File: src/rtl/micromind_pkg.sv
// micromind_pkg
//   Parameters and helpers shared by the micromind blocks.
//   MM_WIDTH    : timestamp / shared counter width
//   EDGE_*      : edge_sel encodings used by the capture block
//   edge_hit()  : qualifies a synchronized transition against an edge_sel code
package micromind_pkg;

  localparam int MM_WIDTH = 8;

  typedef logic [1:0] edge_sel_t;

  localparam edge_sel_t EDGE_RISE = 2'b00;
  localparam edge_sel_t EDGE_FALL = 2'b01;
  localparam edge_sel_t EDGE_BOTH = 2'b10;
  localparam edge_sel_t EDGE_OFF  = 2'b11;

  function automatic logic edge_hit(edge_sel_t sel, logic cur, logic prev);
    case (sel)
      EDGE_RISE: return cur & ~prev;
      EDGE_FALL: return ~cur & prev;
      EDGE_BOTH: return cur ^ prev;
      default:   return 1'b0;
    endcase
  endfunction

endpackage

File: src/rtl/micromind_capture_fifo.sv
// micromind_capture_fifo
//   Synchronous show-ahead timestamp FIFO with occupancy output.
//   Parameters: WIDTH (entry width), DEPTH (entries, power of 2, >= 2).
//   Ports:
//     clk, reset      : clock, asynchronous active-high reset
//     wr_en, wr_data  : push request and data
//     rd_en           : pop request (ignored while empty)
//     rd_data         : oldest entry, 0 while empty
//     valid           : FIFO non-empty
//     full            : FIFO holds DEPTH entries
//     level           : occupancy 0..DEPTH
//   A push while full is accepted only if a pop happens on the same edge.
module micromind_capture_fifo #(
  parameter int WIDTH = 8,
  parameter int DEPTH = 4
) (
  input  logic                         clk,
  input  logic                         reset,
  input  logic                         wr_en,
  input  logic [WIDTH-1:0]             wr_data,
  input  logic                         rd_en,
  output logic [WIDTH-1:0]             rd_data,
  output logic                         valid,
  output logic                         full,
  output logic [$clog2(DEPTH+1)-1:0]   level
);

  localparam int AW = $clog2(DEPTH);

  // Extra MSB on each pointer tells full from empty when the indices match.
  logic [AW:0]      wr_ptr;
  logic [AW:0]      rd_ptr;
  logic [WIDTH-1:0] mem [DEPTH];
  logic             empty;
  logic             do_push;
  logic             do_pop;

  assign empty   = (wr_ptr == rd_ptr);
  assign full    = (wr_ptr[AW] != rd_ptr[AW]) && (wr_ptr[AW-1:0] == rd_ptr[AW-1:0]);
  assign do_pop  = rd_en && !empty;
  assign do_push = wr_en && (!full || do_pop);

  always_ff @(posedge clk or posedge reset) begin
    if (reset) begin
      wr_ptr <= '0;
      rd_ptr <= '0;
    end else begin
      if (do_push) wr_ptr <= wr_ptr + (AW+1)'(1);
      if (do_pop)  rd_ptr <= rd_ptr + (AW+1)'(1);
    end
  end

  always_ff @(posedge clk) begin
    if (do_push) mem[wr_ptr[AW-1:0]] <= wr_data;
  end

  // Storage is not reset, so the read port is forced to 0 while empty.
  assign rd_data = empty ? '0 : mem[rd_ptr[AW-1:0]];
  assign valid   = !empty;
  assign level   = wr_ptr - rd_ptr;

endmodule

File: src/rtl/micromind_capture.sv
// micromind_capture
//   Synchronizes an asynchronous event line, detects the selected edge and
//   stores the upstream counter value at the detection edge into a
//   show-ahead timestamp FIFO.
//   Parameters: WIDTH (timestamp width, = shared counter width),
//               DEPTH (FIFO entries, power of 2, >= 2),
//               SYNC_STAGES (evt_in synchronizer flops, >= 2).
//   Ports:
//     clk, reset  : clock, asynchronous active-high reset
//     count       : free-running upstream counter
//     evt_in      : asynchronous event line
//     edge_sel    : 00 rise, 01 fall, 10 both, 11 disabled
//     ts_data     : oldest timestamp (show-ahead), ts_valid: FIFO non-empty
//     ts_ready    : consumer accepts ts_data
//     level       : FIFO occupancy
//     overflow    : sticky, an event was dropped on a full FIFO
//     ovf_clr     : synchronous clear of overflow (a same-edge drop wins)
//     drop_cnt    : saturating dropped-event count, present only when
//                   MICROMIND_CAPTURE_DROP_CNT_EN is defined
module micromind_capture
  import micromind_pkg::*;
#(
  parameter int WIDTH       = MM_WIDTH,
  parameter int DEPTH       = 4,
  parameter int SYNC_STAGES = 2
) (
  input  logic                         clk,
  input  logic                         reset,
  input  logic [WIDTH-1:0]             count,
  input  logic                         evt_in,
  input  logic [1:0]                   edge_sel,
  output logic [WIDTH-1:0]             ts_data,
  output logic                         ts_valid,
  input  logic                         ts_ready,
  output logic [$clog2(DEPTH+1)-1:0]   level,
  output logic                         overflow,
`ifdef MICROMIND_CAPTURE_DROP_CNT_EN
  output logic [7:0]                   drop_cnt,
`endif
  input  logic                         ovf_clr
);

  localparam int IW = $clog2(SYNC_STAGES + 2);
  localparam logic [IW-1:0] INHIBIT_LOAD = IW'(SYNC_STAGES + 1);

  logic [SYNC_STAGES-1:0] sync_q;
  logic                   evt_dly;
  logic                   evt_sync;
  logic [IW-1:0]          inhibit_cnt;
  logic                   push;
  logic                   pop;
  logic                   full;
  logic                   drop;

  assign evt_sync = sync_q[SYNC_STAGES-1];

  // The delayed copy follows the synchronizer every cycle, independent of
  // edge_sel, so reprogramming edge_sel never fabricates an edge.
  // inhibit_cnt masks the edge that the synchronizer filling up after reset
  // would otherwise show when evt_in is already high at release.
  always_ff @(posedge clk or posedge reset) begin
    if (reset) begin
      sync_q      <= '0;
      evt_dly     <= 1'b0;
      inhibit_cnt <= INHIBIT_LOAD;
    end else begin
      sync_q  <= {sync_q[SYNC_STAGES-2:0], evt_in};
      evt_dly <= evt_sync;
      if (inhibit_cnt != '0) inhibit_cnt <= inhibit_cnt - IW'(1);
    end
  end

  assign push = (inhibit_cnt == '0) && edge_hit(edge_sel, evt_sync, evt_dly);
  assign pop  = ts_valid && ts_ready;
  assign drop = push && full && !pop;

  micromind_capture_fifo #(
    .WIDTH (WIDTH),
    .DEPTH (DEPTH)
  ) u_fifo (
    .clk     (clk),
    .reset   (reset),
    .wr_en   (push),
    .wr_data (count),
    .rd_en   (ts_ready),
    .rd_data (ts_data),
    .valid   (ts_valid),
    .full    (full),
    .level   (level)
  );

  always_ff @(posedge clk or posedge reset) begin
    if (reset)        overflow <= 1'b0;
    else if (drop)    overflow <= 1'b1;
    else if (ovf_clr) overflow <= 1'b0;
  end

`ifdef MICROMIND_CAPTURE_DROP_CNT_EN
  // A drop coinciding with ovf_clr restarts the count at 1.
  always_ff @(posedge clk or posedge reset) begin
    if (reset) begin
      drop_cnt <= 8'd0;
    end else if (drop) begin
      if (ovf_clr)               drop_cnt <= 8'd1;
      else if (drop_cnt != 8'hFF) drop_cnt <= drop_cnt + 8'd1;
    end else if (ovf_clr) begin
      drop_cnt <= 8'd0;
    end
  end
`endif

endmodule
File: config.mk
export PLATFORM = asap7
export DESIGN_NAME = micromind_capture
export DESIGN_NICKNAME = d
export VERILOG_FILES = /design/src/rtl/micromind_pkg.sv /design/src/rtl/micromind_capture_fifo.sv /design/src/rtl/micromind_capture.sv
export SDC_FILE = /design/constraint.sdc
export NUM_CORES = 1
export LEC_CHECK = 0
export BUFFER_PORTS_ARGS = -buffer_cell BUFx2_ASAP7_75t_R
export CAP_MARGIN = 40
export CELL_PAD_IN_SITES_DETAIL_PLACEMENT = 1
export CELL_PAD_IN_SITES_GLOBAL_PLACEMENT = 1
export CORE_ASPECT_RATIO = 1.1
export CORE_MARGIN = 1
export CORE_UTILIZATION = 47
export CORNER = BC
export DETAILED_ROUTE_END_ITERATION = 7
export GPL_TIMING_DRIVEN = 0
export PLACE_DENSITY = 0.81
export REMOVE_ABC_BUFFERS = 1
export SKIP_LAST_GASP = 1
export SYNTH_ARGS = -nofsm -noshare
export SYNTH_HDL_FRONTEND = slang
export SYNTH_HIERARCHICAL = 1
export SYNTH_MINIMUM_KEEP_SIZE = 0
export SYNTH_SLANG_ARGS = --single-unit
File: constraint.sdc
# times in ps, capacitances in fF
create_clock -name clk -period 252 [get_ports clk]
set_input_delay 0 -clock clk [delete_from_list [all_inputs] [get_ports clk]]
set_output_delay 0 -clock clk [all_outputs]
set_load 2 [all_outputs]
==> results.json, run 1 <==
{
  "status": "completed",
  "chipWidth_microns": 9.963,
  "endpoint_kind": "flop",
  "path_clk_slew_ps": 31,
  "detail_route.first_pass.iterations": 4,
  "vias_in_the_first_global_route": 2392,
  "tritoncts.num_buffers": 5,
  "yosysWarnings": 33,
  "route.detailed.vias_per_inst": 6.121,
  "std_cell_rows": 32,
  "route.detailed.drc": 0,
  "synth_fa_ha_area_share_pct": 0.6225,
  "grt_overflow": 0,
  "clock_latency_ps": 42,
  "rsz0062_at_grt": "no",
  "number_of_nets_in_the_layout": 340,
  "yosys.cell_types.count": 31,
  "clock_skew_after_layout_ps": 4.826,
  "inserted_diodes": 0,
  "synth.ff_latch_count": 44,
  "post-route-worst-setup-slack_ps": 13.83,
  "power.ir.vdd_worst_mv": 9.076,
  "detailedPlacementHpwl_microns": 428.1,
  "wire_length_of_the_first_global_routing_pass_mm": 1.123,
  "finalWirelength_microns": 691,
  "synthSimpleGateAreaFrac_pct": 13.43,
  "count_of_boundary_i_o_pins": 28,
  "grt_use_total_pct": 8.421,
  "h-tree-depth": 2,
  "multi_input_area_sq_um": 15.57,
  "critPathLaunchType": "flop",
  "post-place-ws_ps": -25.59,
  "p_leak_nw": 22.06,
  "critPathKind": "reg2reg",
  "required_ps": 295,
  "synthesis.instances": 238,
  "antenna_left": 0,
  "max_slew.worst_pin.slew_ps": 84.38,
  "hold_path_class": "in2reg",
  "floorplan.die_area_sq_um": 107.2,
  "mappedNetlistArea_sq_um": 32.79,
  "tritoncts": "built",
  "yosys.area_share.xor_xnor_pct": 5.514,
  "clk_root_buffer_cell": "BUFx2",
  "power_per_cell_area_nw_per_um2": 42430,
  "synth_comb_area_leader": "compound AO/OA/AOI/OAI gates",
  "final.period_utilization_pct": 94.51,
  "post_dp_cell_area_sq_um": 35.87,
  "layout-area-overhead-vs-synth_pct": 23.75,
  "layout_common_cells": "BUFx2, INVx1, DFFHQNx1, AOI21x1, AO21x2",
  "worstPathMaxFanout": 15,
  "crit_arrival_ps": 281,
  "syn_area_per_cell_sq_um": 0.1378,
  "cap_viol_max_count": 0,
  "layout.area.seq_sq_um": 13.88,
  "most_common_library_cell_in_the_layout_ignoring_fill_and_taps": "BUFx2",
  "worst_slew_margin_rel_pct": 73.63,
  "drt_first_iter_violations": 22,
  "initial_core_util_pct": 48.14,
  "fill_cells": 517,
  "fin_crit_ps": 238.2,
  "die-height_microns": 10.76,
  "drive_gt1_share_pct": 50.15,
  "largest_net_degree_at_the_start_of_global_routing": 16,
  "synth_sequential_area_ratio_pct": 42.33,
  "timing.fmax_mhz": 4199,
  "synth-compound-area-share_pct": 27.88,
  "timing_hold_violations_final": 0,
  "cts.sinks": 44,
  "portBuffers": 27,
  "globalplace.congestion": 0.5417,
  "final_area_sq_um": 40.58,
  "wl_per_cell_microns": 1.776,
  "max-clock-path-buffers": 2,
  "core_sq_um": 68.12,
  "dr_total_vias": 2381,
  "finalSetupViolations": 0,
  "finalMaxSlewViolations": 0
}
[worst max-delay path, cell delays in order (launching register included)]
cell         delay [ps]
DFFASRHQNx1          58
XNOR2x1              24
INVx2                11
OR4x2                58
BUFx12f              29
AND2x4               21
AO21x2               19
BUFx2                13
[Yosys cell counts, drive strengths merged]
master	instances	area share (%)
AND4	2	0.62
XOR2	3	1.5
NOR2	4	1.2
AO32	1	0.36
OA21	17	5.3
TIEHI	2	0.27
AND3	8	2.2
INV	33	4.4
AO21	24	7.3
DFFHQN	32	28
OR3	10	2.7
FA	1	0.62
OA211	17	6.0
XNOR2	8	4.0
NAND2	18	4.8
OR4	1	0.31
AOI21	25	8.9
DFFASRHQN	12	14
AND2	4	1.6
BUF	16	5.5
[layer usage]
metal | wire [microns] | up-vias | GRT usage, %
M3 | 370 | 113 | 18.41
M4 | 48 | 21 | 2.098
M1 | - | 943 | -
M6 | 0 | 0 | 0
M5 | 21 | 0 | 2.703
M2 | 250 | 1304 | 17.53
M7 | 0 | - | 0
[kinds of logic (layout without fill, tap and decap cells)]
kind of cell,after synthesis,in the layout
compound gates,84,84
buf+inv,49,126
simple gates,47,47
flops,44,44
xor+xnor,11,11
other cells,2,12
fa+ha+maj,1,1
[state kept, by name (all words and copies together) (netlist names)]
signal	count
u_fifo/rd_ptr	3
u_fifo/wr_ptr	3
inhibit_cnt	2
u_fifo/mem	32
evt_dly	1
overflow	1
sync_q	2
[where the power goes]
part / internal [mW] / leakage, nW / switching (mW) / total, mW
clock: 0.0366 / 0.359 / 0.0887 / 0.125
combinational: 0.571 / 15.5 / 0.452 / 1.02
sequential: 0.472 / 6.25 / 0.102 / 0.573
[final timing paths]
check                            startpoint               end  slack (ps)  cells after the start
setup reg to reg           u_fifo/rd_ptr[0]  u_fifo/mem[1][5]          14                      7
hold / removal                     ts_ready  u_fifo/rd_ptr[0]           1                      4
hold reg to reg                   sync_q[0]         sync_q[1]          32                      1
min in group asynchronous             reset         sync_q[1]          11                      6
max in group asynchronous             reset    inhibit_cnt[0]         212                      6
setup / recovery           u_fifo/rd_ptr[0]  u_fifo/mem[1][5]          14                      7
[through the flow]
stage	hold WS, ps	TNS, ps	power, mW	std cells	utilization, %
finish	1.241	0	1.722	389	59.57
global route	0.2948	0	1.781	389	59.57
CTS	1.178	0	1.701	385	59.05
detailed placement	1.216	-484.5	1.525	326	52.65
global placement	1.065	-3882	1.491	323	51.76
floorplan	-9.972	-2399	1.311	232	-
[timing repair]
action	CTS	global route
hold buffers	48	0
setup buffers	3	4
gates resized for setup	1	0
setup endpoints to repair	34	7
endpoints found under the hold margin	49	0
[cell type report]
class / instances / share of cell area [%]
clock inverters: 2 / 0.3593
well taps: 64 / 4.599
flip-flops and latches: 44 / 34.21
inverters: 33 / 3.593
clock buffers: 6 / 1.078
multi-input cells: 143 / 38.38
tie cells: 12 / 1.294
repair buffers: 85 / 16.49
(Power assumes the default switching activity.)
==> run 2: changes to the inputs <==
==> constraint.sdc (replaced) <==
# times in ps, capacitances in fF
create_clock -name clk -period 252 [get_ports clk]
set_input_delay 25.2 -clock clk [delete_from_list [all_inputs] [get_ports clk]]
set_output_delay 25.2 -clock clk [all_outputs]
set_load 2 [all_outputs]
==> run 2 against run 1 <==
Final cell count fell by 9.0%. Non-clock buffer count fell by 35. Global-route usage fell by 0.66 points. Maximum frequency fell by 1.6%. Hold slack improved by 2.7 ps. Critical path depth fell by 1. Total power fell by 3.3%. Combinational power fell by 5%. Sequential share of layout area rose by 2.3 points. Register-to-register slack improved by 10 ps. Sequential power barely moved. Worst setup slack got worse by 4.0 ps. Critical endpoint is now level[2].
==> results.json, run 2 (synthesis results as in run 1) <==
{
  "inserted_diodes": 0,
  "wl_per_cell_microns": 1.794,
  "tritoncts": "built",
  "cts.sinks": 44,
  "die-height_microns": 10.76,
  "cp_top_family": "flip-flops",
  "worst_slew_margin_rel_pct": 73.76,
  "initial_core_util_pct": 48.14,
  "grt_use_total_pct": 7.757,
  "globalplace.congestion": 0.5417,
  "rsz0062_at_grt": "no",
  "rr_startpoint": "u_fifo/wr_ptr[0]",
  "grt_overflow": 0,
  "endpoint_with_the_worst_hold_slack": "sync_q[0]",
  "core_sq_um": 68.12,
  "count_of_boundary_i_o_pins": 28,
  "timing.critical_path.slowest_stage_cell": "DFFASRHQNx1",
  "max_slew.worst_pin.slew_ps": 83.97,
  "total_power_mw": 1.665,
  "detail_route.first_pass.iterations": 3,
  "clk_root_buffer_cell": "BUFx2",
  "setup_tns_ps": 0,
  "largest_net_degree_at_the_start_of_global_routing": 16,
  "fin_crit_ps": 242.1,
  "clock_latency_ps": 41,
  "path_clk_slew_ps": 31,
  "most_common_library_cell_in_the_layout_ignoring_fill_and_taps": "BUFx2",
  "crit_arrival_ps": 217,
  "wire_length_of_the_first_global_routing_pass_mm": 1.034,
  "hold_path_class": "in2reg",
  "post_dp_cell_area_sq_um": 35.87,
  "reg2reg_setup_slack_ps": 24,
  "required_ps": 227,
  "power_per_cell_area_nw_per_um2": 43780,
  "finalSetupViolations": 0,
  "cp_cell_sequence": "BUFx3, INVx1, NAND2x1, FAx1, XNOR2x2, BUFx2",
  "drt_first_iter_violations": 24,
  "tritoncts.num_buffers": 5,
  "chipWidth_microns": 9.963,
  "cap_viol_max_count": 0,
  "vias_in_the_first_global_route": 2231,
  "std_cell_rows": 32,
  "floorplan.die_area_sq_um": 107.2,
  "dr_total_vias": 2224,
  "critPathKind": "reg2out",
  "worst_path_bufs_invs": 3,
  "route.detailed.vias_per_inst": 6.282,
  "clock_skew_after_layout_ps": 4.682,
  "h-tree-depth": 2,
  "timing_hold_violations_final": 0,
  "layout-area-overhead-vs-synth_pct": 15.96,
  "power.ir.vdd_worst_mv": 7.820,
  "final_area_sq_um": 38.02,
  "max-clock-path-buffers": 2,
  "final.period_utilization_pct": 96.08,
  "antenna_left": 0,
  "hp-start": "evt_in",
  "p_leak_nw": 20.56,
  "timing.hold.worst_path_depth": 3,
  "timing.fmax_mhz": 4130,
  "endpoint_kind": "output port",
  "finalWirelength_microns": 635,
  "critPathMaxStageDelay_ps": 58,
  "worstPathMaxFanout": 5,
  "status": "completed",
  "critPathLaunchType": "flop",
  "detailedPlacementHpwl_microns": 428.1,
  "drive_gt1_share_pct": 44.48,
  "largest_register_ff_count": 32,
  "number_of_nets_in_the_layout": 305,
  "finalMaxSlewViolations": 0,
  "crit-reg2reg-capture": "u_fifo/mem[1][3]",
  "utilization_pct": 55.82,
  "fill_cells": 494,
  "route.detailed.drc": 0,
  "r2r_worst_path_depth": 6,
  "final_std_cells_w_o_fill": 354,
  "place_inst": 326,
  "layout_common_cells": "BUFx2, INVx1, DFFHQNx1, AOI21x1, AO21x2",
  "portBuffers": 27
}
## run 2: layout make-up
cell class	count	area (sq um)	area share (%)
clock inverter	2	0.1458	0.3834
sequential	44	13.88	36.50
inverter	33	1.458	3.834
clock buffer	6	0.4374	1.150
multi-input combinational	143	15.59	40.99
tap	64	1.866	4.908
timing repair buffer	50	4.126	10.85
tie	12	0.5249	1.380
## run 2: repair_timing
item | 4_1_cts | 5_1_grt
cloned | 0 | 0
setup endpoints to repair | 35 | 8
resized for setup | 2 | 0
hold buffers | 14 | 0
hold endpoints to repair | 32 | 0
setup buffers | 4 | 2
## run 2: stage by stage
step           hold WS (ps)  setup WS, ps
2_1_floorplan         15.23        -90.46
3_3_place_gp          26.27        -126.9
3_5_place_dp          26.42        -25.59
4_1_cts               2.945         2.457
5_1_grt               1.289         1.229
6_report              3.898         9.876
## run 2: power breakdown
group	internal (mW)	leakage (nW)	total [mW]	switching (mW)
sequential	0.472	6.25	0.576	0.104
clock	0.0365	0.359	0.124	0.0879
combinational	0.535	13.9	0.964	0.430
## run 2: how the worst max path moves through the flow
stage | slack, ps | from | endpoint | cells past startpoint
final | 10 | u_fifo/rd_ptr[0] | level[2] | 6
after global routing | 1 | u_fifo/wr_ptr[0] | ts_data[1] | 5
after CTS | 2 | u_fifo/wr_ptr[0] | ts_data[1] | 5
after detailed placement | -26 | u_fifo/rd_ptr[1] | u_fifo/mem[1][3] | 5
after global placement | -127 | u_fifo/rd_ptr[0] | u_fifo/mem[0][5] | 5
after floorplan | -90 | u_fifo/rd_ptr[0] | u_fifo/mem[0][0] | 5
## run 2: per-layer routing
layer / GRT usage, % / routed length (microns) / up-vias
M1: - / - / 873
M2: 16.10 / 234 / 1233
M3: 16.62 / 329 / 96
M4: 2.098 / 47 / 22
M5: 2.824 / 23 / 0
M6: 0 / 0 / 0
M7: 0 / 0 / -
## run 2: worst reg2reg max path, stage by stage, from the launching register on
cell and delay [ps]:
DFFASRHQNx1 59, XNOR2x1 26, INVx2 10, OR4x2 59, BUFx12f 32, AND2x4 23, AO21x2 19
==> run 3: changes to the inputs <==
- ABC_AREA: default -> 1
- CORE_UTILIZATION: 47 -> 48
==> run 3 against run 2 <==
Sequential cell count unchanged. Hold slack better by 0.097 ps. Clock skew decreased by 1.3 ps. Combinational power is 28% higher. Non-clock buffer count unchanged. Critical endpoint unchanged. Highest routed layer unchanged.
==> results.json, run 3 <==
{
  "rsz0062_at_grt": "yes",
  "initial_core_util_pct": 49.88,
  "p_switching_uw": 809.4,
  "ys.flop_type": "DFFHQNx1",
  "crit_arrival_ps": 222,
  "post-route-worst-setup-slack_ps": 5.005,
  "cap_viol_max_count": 0,
  "post_synth_most_frequent_cells": "INVx1, OA21x2, OAI21x1",
  "finalMaxSlewViolations": 0,
  "timing.fmax_mhz": 4049,
  "path_clk_slew_ps": 28,
  "power_per_cell_area_nw_per_um2": 39620,
  "count_of_boundary_i_o_pins": 28,
  "layout-area-overhead-vs-synth_pct": 12.50,
  "reg2reg_setup_slack_ps": 21,
  "synthArstFlopShare_pct": 27.27,
  "critPathLaunchType": "flop",
  "h-tree-depth": 2,
  "syn_area_per_cell_sq_um": 0.1387,
  "setup.worst_path.end": "level[2]",
  "chipWidth_microns": 10.89,
  "most_common_library_cell_in_the_layout_ignoring_fill_and_taps": "INVx1",
  "worstPathMaxFanout": 19,
  "clock_skew_after_layout_ps": 3.376,
  "number_of_nets_in_the_layout": 362,
  "yosys.area_share.xor_xnor_pct": 4.261,
  "tritoncts": "built",
  "ys_top_cells_by_area": "DFFHQNx1, NAND3x1, DFFASRHQNx1",
  "floorplan.die_area_sq_um": 128.3,
  "post_dp_cell_area_sq_um": 44.82,
  "antenna_left": 0,
  "timing.hold.ws_ps": 3.995,
  "synth_most_common_cell": "INVx1",
  "timing_hold_violations_final": 0,
  "clock_latency_ps": 40,
  "synth.ff_latch_count": 44,
  "clock_power_share_pct": 7.3,
  "synth_fa_ha_area_share_pct": 0.4890,
  "mappedNetlistArea_sq_um": 41.74,
  "globalplace.congestion": 0.5229,
  "clk_root_buffer_cell": "BUFx2",
  "setup_tns_ps": 0,
  "final.period_utilization_pct": 98.01,
  "synth_comb_area_leader": "simple AND/OR/NAND/NOR gates",
  "synthDominantAreaCellType": "DFFHQNx1",
  "power.ir.vdd_worst_mv": 7.355,
  "comb_power_share_pct": 66.2,
  "power.internal_mw": 1.051,
  "cts.sinks": 44,
  "layout_common_cells": "INVx1, OA21x2, BUFx2, OAI21x1, NAND3x1",
  "grt_overflow": 0,
  "endpoint_kind": "output port",
  "wire_length_of_the_first_global_routing_pass_mm": 1.238,
  "largest_net_degree_at_the_start_of_global_routing": 20,
  "largest_register_ff_count": 32,
  "switching_share_pct": 43.50,
  "max_slew.worst_pin.slew_ps": 99.83,
  "fin_crit_ps": 247.0,
  "synthSimpleGateAreaFrac_pct": 29.06,
  "finalWirelength_microns": 772,
  "tritoncts.num_buffers": 5,
  "crit_path_launch": "u_fifo/rd_ptr[0]",
  "wl_per_cell_microns": 1.851,
  "inserted_diodes": 0,
  "route.detailed.drc": 0,
  "worst_slew_margin_rel_pct": 68.80,
  "route.detailed.vias_per_inst": 6.141,
  "synth_sequential_area_ratio_pct": 33.25,
  "yosys.cell_types.count": 27,
  "die-height_microns": 11.78,
  "hp-start": "ts_ready",
  "grt_use_total_pct": 7.653,
  "r2r_worst_path_depth": 6,
  "required_ps": 227,
  "dr_total_vias": 2561,
  "synthesis.instances": 301,
  "p_leak_nw": 27.09,
  "synth-compound-area-share_pct": 20.82,
  "post-place-ws_ps": -39.13,
  "final_area_sq_um": 46.96,
  "power.sequential.fraction_pct": 26.6,
  "yosysWarnings": 33,
  "finalSetupViolations": 0,
  "place_inst": 392,
  "max-clock-path-buffers": 2,
  "status": "completed",
  "detailedPlacementHpwl_microns": 539.9,
  "synth_largest_type_area_fraction_pct": 22.35,
  "drive_gt1_share_pct": 41.79,
  "core_sq_um": 83.69,
  "std_cell_rows": 35,
  "portBuffers": 27,
  "final_std_cells_w_o_fill": 417,
  "drt_first_iter_violations": 31,
  "crit-reg2reg-capture": "u_fifo/mem[1][3]",
  "vias_in_the_first_global_route": 2580,
  "hold_path_class": "in2reg",
  "critPathKind": "reg2out",
  "detail_route.first_pass.iterations": 4,
  "rr_startpoint": "u_fifo/wr_ptr[1]"
}
==> run 3: cell types whose count changed after synthesis, moves of 7 or more <==
cell	before	now
OAI21x1	0	37
NAND3x1	0	33
NAND2x2	0	29
AOI21x1	25	1
OA21x2	17	40
AO21x2	20	0
INVx1	32	51
OA211x2	17	0
OR3x1	10	0
AND3x1	7	0
NAND2x1	18	11
==> run 3: cells by family after synthesis <==
| group | Yosys count |
|---|---|
| and+or+nand+nor | 88 |
| AOI/OAI and AO/OA | 80 |
| buffers and inverters | 75 |
| DFF | 44 |
| xor gates and xnor gates | 11 |
| other | 2 |
| adders and majority gates | 1 |
==> run 3: repair_timing <==
| item | 4_1_cts | 5_1_grt |
|---|---|---|
| gates resized for setup | 2 | 0 |
| endpoints found under the setup margin | 40 | 5 |
| setup buffers | 6 | 5 |
| endpoints found under the hold margin | 14 | 2 |
| hold buffers | 5 | 1 |
==> run 3: power by group through the flow <==
stage | combinational [mW] | sequential, mW | clock (mW)
global placement | 1.13 | 0.545 | 0
floorplan | 0.947 | 0.530 | 0
detailed placement | 1.16 | 0.547 | 0
global route | 1.29 | 0.500 | 0.143
finish | 1.23 | 0.494 | 0.135
CTS | 1.23 | 0.495 | 0.136
==> run 3: area by class of cell <==
| type | instances | area (sq um) |
|---|---|---|
| tap | 70 | 2.041 |
| inverter | 53 | 2.406 |
| multi-input combinational | 180 | 22.80 |
| fill | 565 | 36.73 |
| clock inverter | 1 | 0.04374 |
| sequential | 44 | 13.88 |
| clock buffer | 7 | 0.6124 |
| tie | 12 | 0.5249 |
| timing repair buffer | 50 | 4.651 |
==> run 3: worst max-delay path, stage by stage (launching register included) <==
cell and delay [ps]:
DFFASRHQNx1 59, INVx2 36, NAND2x1 15, FAx1 21, XOR2x2 29, BUFx2 14
==> run 3: stage by stage <==
stage	power [mW]	utilization (%)
after CTS	1.865	55.44
after global routing	1.933	56.12
after detailed placement	1.711	53.55
after floorplan	1.478	-
after global placement	1.678	52.09
final	1.861	56.12
==> run 3: metal layers <==
metal / up-vias / global-route usage, % / wire length [microns]
M1: 1013 / - / -
M2: 1433 / 15.25 / 282
M3: 95 / 18.07 / 430
M4: 20 / 1.853 / 45
M5: 0 / 1.448 / 14
M6: 0 / 0 / 0
M7: - / 0 / 0
==> run 3: worst min path at each step <==
stage          cells past startpoint  slack [ps]   endpoint
2_1_floorplan                      0          15  sync_q[0]
3_3_place_gp                       1          27  sync_q[0]
3_5_place_dp                       1          27  sync_q[0]
4_1_cts                            3         0.2  sync_q[1]
5_1_grt                            3           2   overflow
6_report                           3           4   overflow
